This run uses the IHP SG13G2 PDK with a modified .lib file. The gates' delay, capacitance and power values were changed, so the results differ from those of the original IHP SG13G2. The other PDK files (.lef, .gds, wire RC) are unchanged.

File: config.mk
export PLATFORM = ihp-sg13g2
export DESIGN_NAME = gate_input_debouncer
export DESIGN_NICKNAME = d
export VERILOG_FILES = /design/src/rtl/gate_input_debouncer.sv
export SDC_FILE = /design/constraint.sdc
export NUM_CORES = 1
export LEC_CHECK = 0
export ABC_AREA = 0
export BUFFER_PORTS_ARGS = -buffer_cell sg13g2_buf_2
export CAP_MARGIN = 30
export CORE_AREA = 25 25 88 91
export CTS_BUF_LIST = sg13g2_buf_8
export DETAILED_ROUTE_END_ITERATION = 8
export DIE_AREA = 0 0 113 116
export GPL_TIMING_DRIVEN = 0
export LIB_FILES = /design/modified/sg13g2_stdcell_typ_1p20V_25C.lib
export PLACE_DENSITY = 0.7
export SKIP_LAST_GASP = 1
export SYNTH_ARGS = -nofsm -noshare
export SYNTH_HDL_FRONTEND = slang
export SYNTH_SLANG_ARGS = --single-unit
File: constraint.sdc
create_clock -name clk -period 0.8 [get_ports clk]
set_input_delay 0.04 -clock clk [delete_from_list [all_inputs] [get_ports clk]]
set_output_delay 0.04 -clock clk [all_outputs]
set_load 0.005 [all_outputs]
File: src/rtl/gate_input_debouncer.sv
// Gate input conditioner: two-flop synchroniser plus an independent counter-based
// debouncer per channel, with registered clean levels, edge pulses and a busy flag.
module gate_input_debouncer #(
  parameter int N_CH            = 2,
  parameter int DEBOUNCE_CYCLES = 16,
  parameter bit RESET_LEVEL     = 1'b0
) (
  input  logic            clk,
  input  logic            rst_n,
  input  logic [N_CH-1:0] raw_in,
  output logic [N_CH-1:0] clean_out,
  output logic [N_CH-1:0] rise_pulse,
  output logic [N_CH-1:0] fall_pulse,
  output logic            busy
);

  localparam int CW = (DEBOUNCE_CYCLES > 1) ? $clog2(DEBOUNCE_CYCLES) : 1;
  localparam logic [CW-1:0] CNT_MAX = CW'(DEBOUNCE_CYCLES - 1);

  typedef enum logic {
    STABLE = 1'b0,
    COUNT  = 1'b1
  } state_t;

  logic [N_CH-1:0] sync1_reg;
  logic [N_CH-1:0] sync2_reg;
  logic [N_CH-1:0] counting_next;
  logic            busy_reg;

  always_ff @(posedge clk) begin
    if (!rst_n) begin
      sync1_reg <= {N_CH{RESET_LEVEL}};
      sync2_reg <= {N_CH{RESET_LEVEL}};
      busy_reg  <= 1'b0;
    end else begin
      sync1_reg <= raw_in;
      sync2_reg <= sync1_reg;
      busy_reg  <= |counting_next;
    end
  end

  assign busy = busy_reg;

  generate
    for (genvar gi = 0; gi < N_CH; gi++) begin : g_ch
      state_t          state_reg, state_next;
      logic [CW-1:0]   cnt_reg, cnt_next;
      logic            clean_reg, clean_next;
      logic            rise_reg, rise_next;
      logic            fall_reg, fall_next;
      logic            sample;

      assign sample = sync2_reg[gi];

      always_ff @(posedge clk) begin
        if (!rst_n) begin
          state_reg <= STABLE;
          cnt_reg   <= '0;
          clean_reg <= RESET_LEVEL;
          rise_reg  <= 1'b0;
          fall_reg  <= 1'b0;
        end else begin
          state_reg <= state_next;
          cnt_reg   <= cnt_next;
          clean_reg <= clean_next;
          rise_reg  <= rise_next;
          fall_reg  <= fall_next;
        end
      end

      always_comb begin
        state_next = state_reg;
        cnt_next   = cnt_reg;
        clean_next = clean_reg;
        rise_next  = 1'b0;
        fall_next  = 1'b0;
        case (state_reg)
          STABLE: begin
            cnt_next = '0;
            if (sample != clean_reg) begin
              // A one-sample debounce accepts the new level without entering COUNT.
              if (DEBOUNCE_CYCLES == 1) begin
                clean_next = sample;
                rise_next  = sample;
                fall_next  = ~sample;
              end else begin
                state_next = COUNT;
                cnt_next   = CW'(1);
              end
            end
          end
          COUNT: begin
            if (sample == clean_reg) begin
              state_next = STABLE;
              cnt_next   = '0;
            end else if (cnt_reg == CNT_MAX) begin
              state_next = STABLE;
              cnt_next   = '0;
              clean_next = sample;
              rise_next  = sample;
              fall_next  = ~sample;
            end else begin
              cnt_next = cnt_reg + CW'(1);
            end
          end
          default: begin
            state_next = STABLE;
            cnt_next   = '0;
          end
        endcase
      end

      assign counting_next[gi] = (state_next == COUNT);
      assign clean_out[gi]     = clean_reg;
      assign rise_pulse[gi]    = rise_reg;
      assign fall_pulse[gi]    = fall_reg;
    end
  endgenerate

endmodule
File: ihp-sg13g2_excerpts/config.mk
# Excerpt of ihp-sg13g2/config.mk
# A value set with ?= is a default, which the design's own settings replace.
export DONT_USE_CELLS += \
sg13g2_lgcp_1 \
sg13g2_sighold \
sg13g2_slgcp_1 \
sg13g2_dfrbp_2
export IO_PLACER_V ?= Metal2
export IO_PLACER_H ?= Metal3
export MIN_ROUTING_LAYER    ?= Metal2
export MAX_ROUTING_LAYER    ?= Metal5
File: ihp-sg13g2_excerpts/tech.lef
# Excerpt of ihp-sg13g2/lef/sg13g2_tech.lef
LAYER Metal2
  TYPE ROUTING ;
  DIRECTION VERTICAL ;
  PITCH 0.48 ;
  WIDTH 0.20 ;
END Metal2
LAYER Metal3
  TYPE ROUTING ;
  DIRECTION HORIZONTAL ;
  PITCH 0.42 ;
  WIDTH 0.20 ;
END Metal3
LAYER Metal4
  TYPE ROUTING ;
  DIRECTION VERTICAL ;
  PITCH 0.48 ;
  WIDTH 0.20 ;
END Metal4
LAYER Metal5
  TYPE ROUTING ;
  DIRECTION HORIZONTAL ;
  PITCH 0.42 ;
  WIDTH 0.20 ;
END Metal5
# Excerpt of ihp-sg13g2/lef/sg13g2_stdcell.lef
SITE CoreSite
  CLASS CORE ;
  SIZE 0.48 BY 3.78 ;
END CoreSite
File: ihp-sg13g2_excerpts/setRC.tcl
# Excerpt of ihp-sg13g2/setRC.tcl
# Resistance in kohm and capacitance in pF, per um of wire. Final timing uses extracted values instead.
set_layer_rc -layer Metal2 -resistance 2.53519E-03 -capacitance 1.69121E-04
set_layer_rc -layer Metal3 -resistance 1.54329E-03 -capacitance 1.82832E-04
set_layer_rc -layer Metal4 -resistance 6.31424E-04 -capacitance 1.66454E-04
set_layer_rc -layer Metal5 -resistance 6.84051E-04 -capacitance 8.57431E-05
set_wire_rc -signal -resistance 2.07259E-03 -capacitance 1.73072E-04
set_wire_rc -clock -resistance 2.48603E-03 -capacitance 1.44812E-04
File: ihp-sg13g2_excerpts/modified/cells.lib
/* modified .lib: these are not the original PDK's values */
/* Excerpt of the modified library that the flow read. It holds, for a selection of cell families,
   the type with the most total area after synthesis. Some cells of the worst setup path after
   layout are included. Delay tables are given for some arcs of that path, cut to the rows and
   columns near its slews and loads. Of an arc's conditions, only those that set its delay on the
   path are kept. The other tables are samples, cut to their first index points. Other cells,
   attributes and tables are omitted. */
/* /design/modified/sg13g2_stdcell_typ_1p20V_25C.lib (modified) */
library (sg13g2_stdcell_typ_1p20V_25C) {
  delay_model : table_lookup;
  capacitive_load_unit (1,pf);
  leakage_power_unit : "1pW";
  time_unit : "1ns";
  voltage_unit : "1V";
  nom_voltage : 1.2;
  power_lut_template (POWER_7x7ds1) {
    variable_1 : input_transition_time;
    variable_2 : total_output_net_capacitance;
  }
  lu_table_template (TIMING_DELAY_7x7ds1) {
    variable_1 : input_net_transition;
    variable_2 : total_output_net_capacitance;
  }
  power_lut_template (passive_POWER_7x1ds1) {
    variable_1 : input_transition_time;
  }
  cell (sg13g2_a221oi_1) {
    area : 14.5152;
    cell_leakage_power : 224.156;
    pin (Y) {
      direction : "output";
      function : "!((A1*A2)+(B1*B2)+C1)";
      timing () {
        related_pin : "A1";
        timing_sense : negative_unate;
        timing_type : combinational;
        cell_rise (TIMING_DELAY_7x7ds1) {
          index_1 ("0.0186, 0.0966, 0.174");
          index_2 ("0.001, 0.0234, 0.039");
          values ( \
            "0.0886357, 0.255101, 0.369284", \
            "0.112164, 0.280374, 0.394842", \
            "0.128493, 0.299425, 0.414136" \
          );
        }
      }
    }
    pin (A1) {
      direction : "input";
      capacitance : 0.00243257;
    }
    pin (A2) {
      direction : "input";
      capacitance : 0.00246203;
    }
    pin (B1) {
      direction : "input";
      capacitance : 0.00239811;
    }
    pin (B2) {
      direction : "input";
      capacitance : 0.00247688;
    }
    pin (C1) {
      direction : "input";
      capacitance : 0.00234184;
    }
  }
  cell (sg13g2_and2_1) {
    area : 9.072;
    cell_leakage_power : 188.526;
    pin (X) {
      direction : "output";
      function : "(A*B)";
      internal_power () {
        related_pin : "B";
        rise_power (POWER_7x7ds1) {
          index_1 ("0.0186, 0.0966, 0.174");
          index_2 ("0.001, 0.0234");
          values ( \
            "0.00842306, 0.00885688", \
            "0.00815731, 0.00854567", \
            "0.0081089, 0.00843263" \
          );
        }
      }
    }
    pin (A) {
      direction : "input";
      capacitance : 0.00226288;
    }
    pin (B) {
      direction : "input";
      capacitance : 0.00225715;
    }
  }
  cell (sg13g2_and4_1) {
    area : 14.5152;
    pin (X) {
      direction : "output";
      function : "(A*B*C*D)";
      timing () {
        related_pin : "B";
        timing_sense : positive_unate;
        timing_type : combinational;
        cell_rise (TIMING_DELAY_7x7ds1) {
          index_1 ("0.0186, 0.0966, 0.174");
          index_2 ("0.001, 0.0234, 0.039");
          values ( \
            "0.103342, 0.170746, 0.207168", \
            "0.127207, 0.194841, 0.231646", \
            "0.146254, 0.215071, 0.252026" \
          );
        }
      }
    }
    pin (A) {
      direction : "input";
      capacitance : 0.0021091;
    }
    pin (B) {
      direction : "input";
      capacitance : 0.00222125;
    }
    pin (C) {
      direction : "input";
      capacitance : 0.00221716;
    }
    pin (D) {
      direction : "input";
      capacitance : 0.00222424;
    }
  }
  cell (sg13g2_buf_1) {
    area : 7.2576;
    cell_leakage_power : 230.563;
    pin (X) {
      direction : "output";
      function : "A";
      timing () {
        related_pin : "A";
        timing_sense : positive_unate;
        timing_type : combinational;
        cell_rise (TIMING_DELAY_7x7ds1) {
          index_1 ("0.0186, 0.0966");
          index_2 ("0.001, 0.0234");
          values ( \
            "0.0442338, 0.10263", \
            "0.0738471, 0.132813" \
          );
        }
      }
    }
    pin (A) {
      direction : "input";
      capacitance : 0.00153911;
    }
  }
  cell (sg13g2_dfrbpq_1) {
    area : 48.9888;
    cell_leakage_power : 1041.45;
    pin (Q) {
      direction : "output";
      function : "IQ";
      timing () {
        related_pin : "CLK";
        timing_sense : non_unate;
        timing_type : rising_edge;
        cell_rise (TIMING_DELAY_7x7ds1) {
          index_1 ("0.0186, 0.0966");
          index_2 ("0.001, 0.0234, 0.039");
          values ( \
            "0.0844085, 0.11964, 0.143031", \
            "0.104697, 0.140239, 0.163692" \
          );
        }
      }
    }
    pin (CLK) {
      direction : "input";
      capacitance : 0.00274198;
      internal_power () {
        rise_power (passive_POWER_7x1ds1) {
          index_1 ("0.0186, 0.0966");
          values ( \
            "0.00905838, 0.00874161" \
          );
        }
      }
    }
    pin (D) {
      direction : "input";
      capacitance : 0.00140542;
    }
    pin (RESET_B) {
      direction : "input";
      capacitance : 0.00503579;
    }
    ff (IQ,IQN) {
      clear : "RESET_B'";
      clocked_on : "CLK";
      next_state : "D";
    }
  }
  cell (sg13g2_inv_1) {
    area : 5.4432;
    cell_leakage_power : 124.116;
    pin (Y) {
      direction : "output";
      function : "!(A)";
      timing () {
        related_pin : "A";
        timing_sense : negative_unate;
        timing_type : combinational;
        cell_rise (TIMING_DELAY_7x7ds1) {
          index_1 ("0.0186, 0.0966");
          index_2 ("0.001, 0.0234, 0.039");
          values ( \
            "0.0146009, 0.0602768, 0.0909773", \
            "0.0282817, 0.0904391, 0.122363" \
          );
        }
      }
    }
    pin (A) {
      direction : "input";
      capacitance : 0.00272408;
    }
  }
  cell (sg13g2_mux2_1) {
    area : 18.144;
    cell_leakage_power : 298.07;
    pin (X) {
      direction : "output";
      function : "(!S*A0)+(S*A1)";
      timing () {
        related_pin : "S";
        timing_sense : negative_unate;
        timing_type : combinational;
        when : "(A0 * !A1)";
        cell_rise (TIMING_DELAY_7x7ds1) {
          index_1 ("0.0186, 0.0966, 0.174");
          index_2 ("0.001, 0.0234");
          values ( \
            "0.0970721, 0.155235", \
            "0.125045, 0.183296", \
            "0.142441, 0.20067" \
          );
        }
      }
    }
    pin (A0) {
      direction : "input";
      capacitance : 0.00211322;
    }
    pin (A1) {
      direction : "input";
      capacitance : 0.0021923;
    }
    pin (S) {
      direction : "input";
      capacitance : 0.00383824;
    }
  }
  cell (sg13g2_nand2_2) {
    area : 10.8864;
    pin (Y) {
      direction : "output";
      function : "!(A*B)";
      timing () {
        related_pin : "B";
        timing_sense : negative_unate;
        timing_type : combinational;
        cell_fall (TIMING_DELAY_7x7ds1) {
          index_1 ("0.0186, 0.0966, 0.174");
          index_2 ("0.001, 0.0468, 0.078");
          values ( \
            "0.0197885, 0.0785792, 0.117809", \
            "0.0338397, 0.10039, 0.140043", \
            "0.0417285, 0.119005, 0.160454" \
          );
        }
      }
    }
    pin (A) {
      direction : "input";
      capacitance : 0.00385822;
    }
    pin (B) {
      direction : "input";
      capacitance : 0.00394206;
    }
  }
  cell (sg13g2_nand3_1) {
    area : 9.072;
    cell_leakage_power : 115.956;
    pin (Y) {
      direction : "output";
      function : "!(A*B*C)";
    }
    pin (A) {
      direction : "input";
      capacitance : 0.00198704;
    }
    pin (B) {
      direction : "input";
      capacitance : 0.00207655;
    }
    pin (C) {
      direction : "input";
      capacitance : 0.00205563;
    }
  }
  cell (sg13g2_nor2_1) {
    area : 7.2576;
    cell_leakage_power : 145.116;
    pin (Y) {
      direction : "output";
      function : "!(A+B)";
      timing () {
        related_pin : "A";
        timing_sense : negative_unate;
        timing_type : combinational;
        cell_rise (TIMING_DELAY_7x7ds1) {
          index_1 ("0.0186, 0.0966, 0.174");
          index_2 ("0.001, 0.0234");
          values ( \
            "0.0222324, 0.091646", \
            "0.0347736, 0.108141", \
            "0.041588, 0.122534" \
          );
        }
      }
    }
    pin (A) {
      direction : "input";
      capacitance : 0.00282783;
    }
    pin (B) {
      direction : "input";
      capacitance : 0.00271473;
    }
  }
  cell (sg13g2_or2_1) {
    area : 9.072;
    cell_leakage_power : 276.897;
    pin (X) {
      direction : "output";
      function : "(A+B)";
      timing () {
        related_pin : "A";
        timing_sense : positive_unate;
        timing_type : combinational;
        cell_rise (TIMING_DELAY_7x7ds1) {
          index_1 ("0.0186, 0.0966, 0.174");
          index_2 ("0.001, 0.0234");
          values ( \
            "0.0310017, 0.0672876", \
            "0.0514417, 0.0880154", \
            "0.0646234, 0.101675" \
          );
        }
      }
    }
    pin (A) {
      direction : "input";
      capacitance : 0.00202437;
    }
    pin (B) {
      direction : "input";
      capacitance : 0.00188364;
    }
  }
  cell (sg13g2_tiehi) {
    area : 7.2576;
    cell_leakage_power : 73.1633;
    pin (L_HI) {
      direction : "output";
      function : "1";
    }
  }
  cell (sg13g2_xor2_1) {
    area : 14.5152;
    cell_leakage_power : 212.54;
    pin (X) {
      direction : "output";
      function : "(A^B)";
      timing () {
        related_pin : "A";
        timing_sense : non_unate;
        timing_type : combinational;
        cell_rise (TIMING_DELAY_7x7ds1) {
          index_1 ("0.0186, 0.0966, 0.174");
          index_2 ("0.001, 0.0234");
          values ( \
            "0.0534408, 0.173507", \
            "0.079479, 0.203628", \
            "0.0954135, 0.228983" \
          );
        }
      }
      internal_power () {
        related_pin : "B";
        rise_power (POWER_7x7ds1) {
          index_1 ("0.0186, 0.0966, 0.174");
          index_2 ("0.001, 0.0234");
          values ( \
            "0.00712469, 0.00670488", \
            "0.00642598, 0.00637032", \
            "0.00626992, 0.00629116" \
          );
        }
      }
    }
    pin (A) {
      direction : "input";
      capacitance : 0.00453876;
    }
    pin (B) {
      direction : "input";
      capacitance : 0.00405713;
    }
  }
}
# results with the modified .lib
=== Use of the excerpt's cells after synthesis ===
{| class="wikitable"
|+ Cells by type
! cell !! count !! area of all instances (um^2)
|-
| dfrbpq_1 || 21 || 1028.8
|-
| xor2_1 || 6 || 87.1
|-
| and2_1 || 9 || 81.6
|-
| a221oi_1 || 4 || 58.1
|-
| nor2_1 || 8 || 58.1
|-
| nand3_1 || 5 || 45.4
|-
| buf_1 || 6 || 43.5
|-
| mux2_1 || 2 || 36.3
|-
| and4_1 || 1 || 14.5
|-
| nand2_2 || 1 || 10.9
|-
| or2_1 || 1 || 9.1
|-
| tiehi || 1 || 7.3
|-
| inv_1 || 1 || 5.4
|-
| other types (6) || 14 || 134.3
|-
| all cells || 80 || 1620.3
|}

=== Cell delays on the worst setup path of the routed design ===
With extracted wires. A load is pins plus wire; the timer also models wire resistance, so a delay can differ from the table's value at that load.

* Kind: register -> register
* Launch clock arrival: 0.1160 ns

{| class="wikitable"
|+ Arc by arc
! cell !! arc !! edges !! input wire delay (ns) !! slew at the input (ns) !! fanout !! load (pF) !! cell delay (ns)
|-
| dfrbpq_1 || CLK to Q || rise to rise || 0.0000 || 0.0220 || 5 || 0.0200 || 0.1151
|-
| and4_1 || B to X || rise to rise || 0.0003 || 0.0480 || 3 || 0.0130 || 0.1483
|-
| nand2_2 || B to Y || rise to fall || 0.0002 || 0.0610 || 2 || 0.0127 || 0.0435
|-
| mux2_1 || S to X || fall to rise || 0.0001 || 0.0304 || 1 || 0.0036 || 0.1082
|}

* Arrival time: 0.5318 ns
* Data required time: 0.8552 ns
* Slack: 0.3235 ns

# results with the modified .lib
==> flow_summary.yaml <==
run_status:
  outcome: "finished, final reports clean"
worst_setup_path:
  path_class: "register to register"
  critical-path-top-delay-family: "simple AND/OR/NAND/NOR gates"
  crit_chain: "and4_1, nand2_2, mux2_1"
  endpoint_kind: "register"
  worst-path-buf-inv: 0
  timing.critical_path.slowest_stage_cell: "sg13g2_and4_1"
  critical_path.max_fanout: 5
  setup.worst_path.start_class: "register"
  slowest_delay_ps: 150
  worstPathRequired_ps: 860
  crit_arrival_ps: 530
global_route:
  grt_usage: 0.0252
  grt_antenna_before_repair: 0
  first_global_vias: 586
  grt.overflow.total: 0
  wire_length_of_the_first_global_routing_pass_um: 3420
  maximum_number_of_pins_on_one_net_before_global_route_repair: 9
floorplan:
  die_width_um: 113
  die_y_um: 116
  ioPinCount: 11
  tap_cells: 0
  design.die.area_sq_mm: 0.0131
  core_area_sq_mm: 0.00401
  floorplan.initialDensity: 0.404
  row_count: 17
placement:
  gpl_congestion: 0.473
  preCtsSetupSlack_ps: 280
  place_hpwl_um: 1670
  portBuffers: 10
cts:
  clk_path_buf_depth: 2
  clock_tree.htree_level_count: 2
  cts_hold_buf: 0
  cts_sinks: 21
  numCtsBuffers: 5
  clk_pin_slew_ps: 20
  cts_setup_buffers: 0
  root_buffer: "sg13g2_buf_8"
  cts_tree: "built"
  worstSkewPairLatency_ps: 120
  cts_resized: 0
synthesis:
  synth_seq_area_share: 0.635
  post_synth_inst_count: 80
  avgSynthCellArea_sq_um: 20.3
  synth_seq_cells: 21
  yosysUniqueCellTypes: 19
  yosysWarnings: 1
  synthesis.area_sq_mm: 0.00162
sta:
  layout_worst_path_cycle_share: 0.596
  timing_worst_slew_pin_value_ps: 119
  grt_setup_unrepaired: "false"
  final-setup-viol-count: 0
  final.setup_skew_ps: 2.11
  finalWorstSetupSlack_ps: 323
  fanout_violations: 0
  timing.fmax_mhz: 2100
  hold-worst-slack_ps: 38.9
  final_max_slew_viol_count: 0
  final_period_minus_worst_setup_slack_ps: 477
  final_hold_viol_count: 0
  timing.setup.tns_ps: 0
  max-slew-margin-rel: 0.952
drt:
  drt-pass1-iter-count: 3
  vias_per_cell: 4.64
  detailroute.via_count: 552
  drt_first_iter_violations: 28
  routed_wl_um: 2090
  drc_errors: 0
  wl_per_cell_um: 17.6
  route.antenna.remaining_nets: 0
cells_and_area:
  drive_gt1_frac: 0.143
  multi_input_area_sq_um: 526
  antennaDiodeCount: 0
  utilization: 0.498
  final_net_count: 122
  syn2layout_area_growth_pct: 23.3
  num-fill-cells: 236
  largest_register_ff_count: 8
  regArea_sq_mm: 0.00103
job:
  max_cap_viol_count: 0
min_path:
  worstHoldPathType: "primary input to register"
power_and_ir_drop:
  leakagePower_nw: 182
  worst_case_vdd_ir_drop_uv: 4180
  cellPowerDensity_mw_per_mm2: 885
[report_power, final]
group / internal [mW] / switching [mW]
clock: 0.303 / 0.240
combinational: 0.0130 / 0.0225
sequential: 1.18 / 0.00643
[kinds of logic after synthesis]
family	share of synthesized area
DFF	0.635
AOI/OAI and AO/OA	0.0358
xor gates and xnor gates	0.0717
other	0.00448
muxes	0.0224
buffers and inverters	0.0358
and+or+nand+nor	0.195
[per-layer routing]
metal / wire length (um) / track usage / vias up
Metal3: 846 / 0.0353 / 4
Metal2: 1220 / 0.0689 / 217
Metal4: 22 / 0 / 0
Metal1: - / - / 331
Metal5: 0 / 0 / -
[metrics by stage]
stage          power, mW  area, sq um  cells
4_1_cts             1.78         2000    119
3_3_place_gp        1.23         1860    110
2_1_floorplan       1.22         1770    100
5_1_grt             1.84         2000    119
6_report            1.77         2000    119
3_5_place_dp        1.23         1860    111
[cell usage in the layout (no fill, tap or decap), drive strengths merged]
| cell | instances |
|---|---|
| dfrbpq | 21 |
| and3 | 1 |
| tiehi | 21 |
| or2 | 1 |
| nor2 | 8 |
| and4 | 1 |
| xnor2 | 2 |
| nand2 | 5 |
| nand3 | 5 |
| mux2 | 2 |
| buf | 23 |
| a221oi | 4 |
| nor3 | 2 |
| xor2 | 6 |
| inv | 4 |
| and2 | 9 |
| nand2b | 4 |
[layout make-up]
class,count,share of cell area
timing repair buffer,11,0.0490
clock buffer,5,0.0590
multi-input combinational,50,0.263
sequential,21,0.515
clock inverter,3,0.00817
tie,21,0.0763
inverter,1,0.00272
buffer,7,0.0263
[final timing paths]
path / start / to / slack [ps] / depth (start not counted)
worst max-delay path: g_ch[1].cnt_reg[0] / g_ch[1].clean_reg / 320 / 3
worst min-delay path: raw_in[1] / sync1_reg[1] / 40 / 2
worst max register to register: g_ch[1].cnt_reg[0] / g_ch[1].clean_reg / 320 / 3
worst min register to register: sync1_reg[1] / sync2_reg[1] / 150 / 1
[Yosys cell counts]
| cell type | count | area share |
|---|---|---|
| sg13g2_dfrbpq_1 | 21 | 0.63 |
| sg13g2_or2_1 | 1 | 0.0056 |
| sg13g2_a221oi_1 | 4 | 0.036 |
| sg13g2_xnor2_1 | 2 | 0.018 |
| sg13g2_xor2_1 | 6 | 0.054 |
| sg13g2_nand2_2 | 1 | 0.0067 |
| sg13g2_nand3_1 | 5 | 0.028 |
| sg13g2_buf_1 | 6 | 0.027 |
| sg13g2_and3_1 | 1 | 0.0078 |
| sg13g2_and4_1 | 1 | 0.0090 |
| sg13g2_buf_2 | 1 | 0.0056 |
| sg13g2_mux2_1 | 2 | 0.022 |
| sg13g2_nand2b_1 | 4 | 0.022 |
| sg13g2_nor2_1 | 8 | 0.036 |
| sg13g2_and2_1 | 9 | 0.050 |
| sg13g2_tiehi | 1 | 0.0045 |
| sg13g2_nand2_1 | 4 | 0.018 |
| sg13g2_nor3_1 | 2 | 0.011 |
| sg13g2_inv_1 | 1 | 0.0034 |
(Power assumes the default switching activity.)
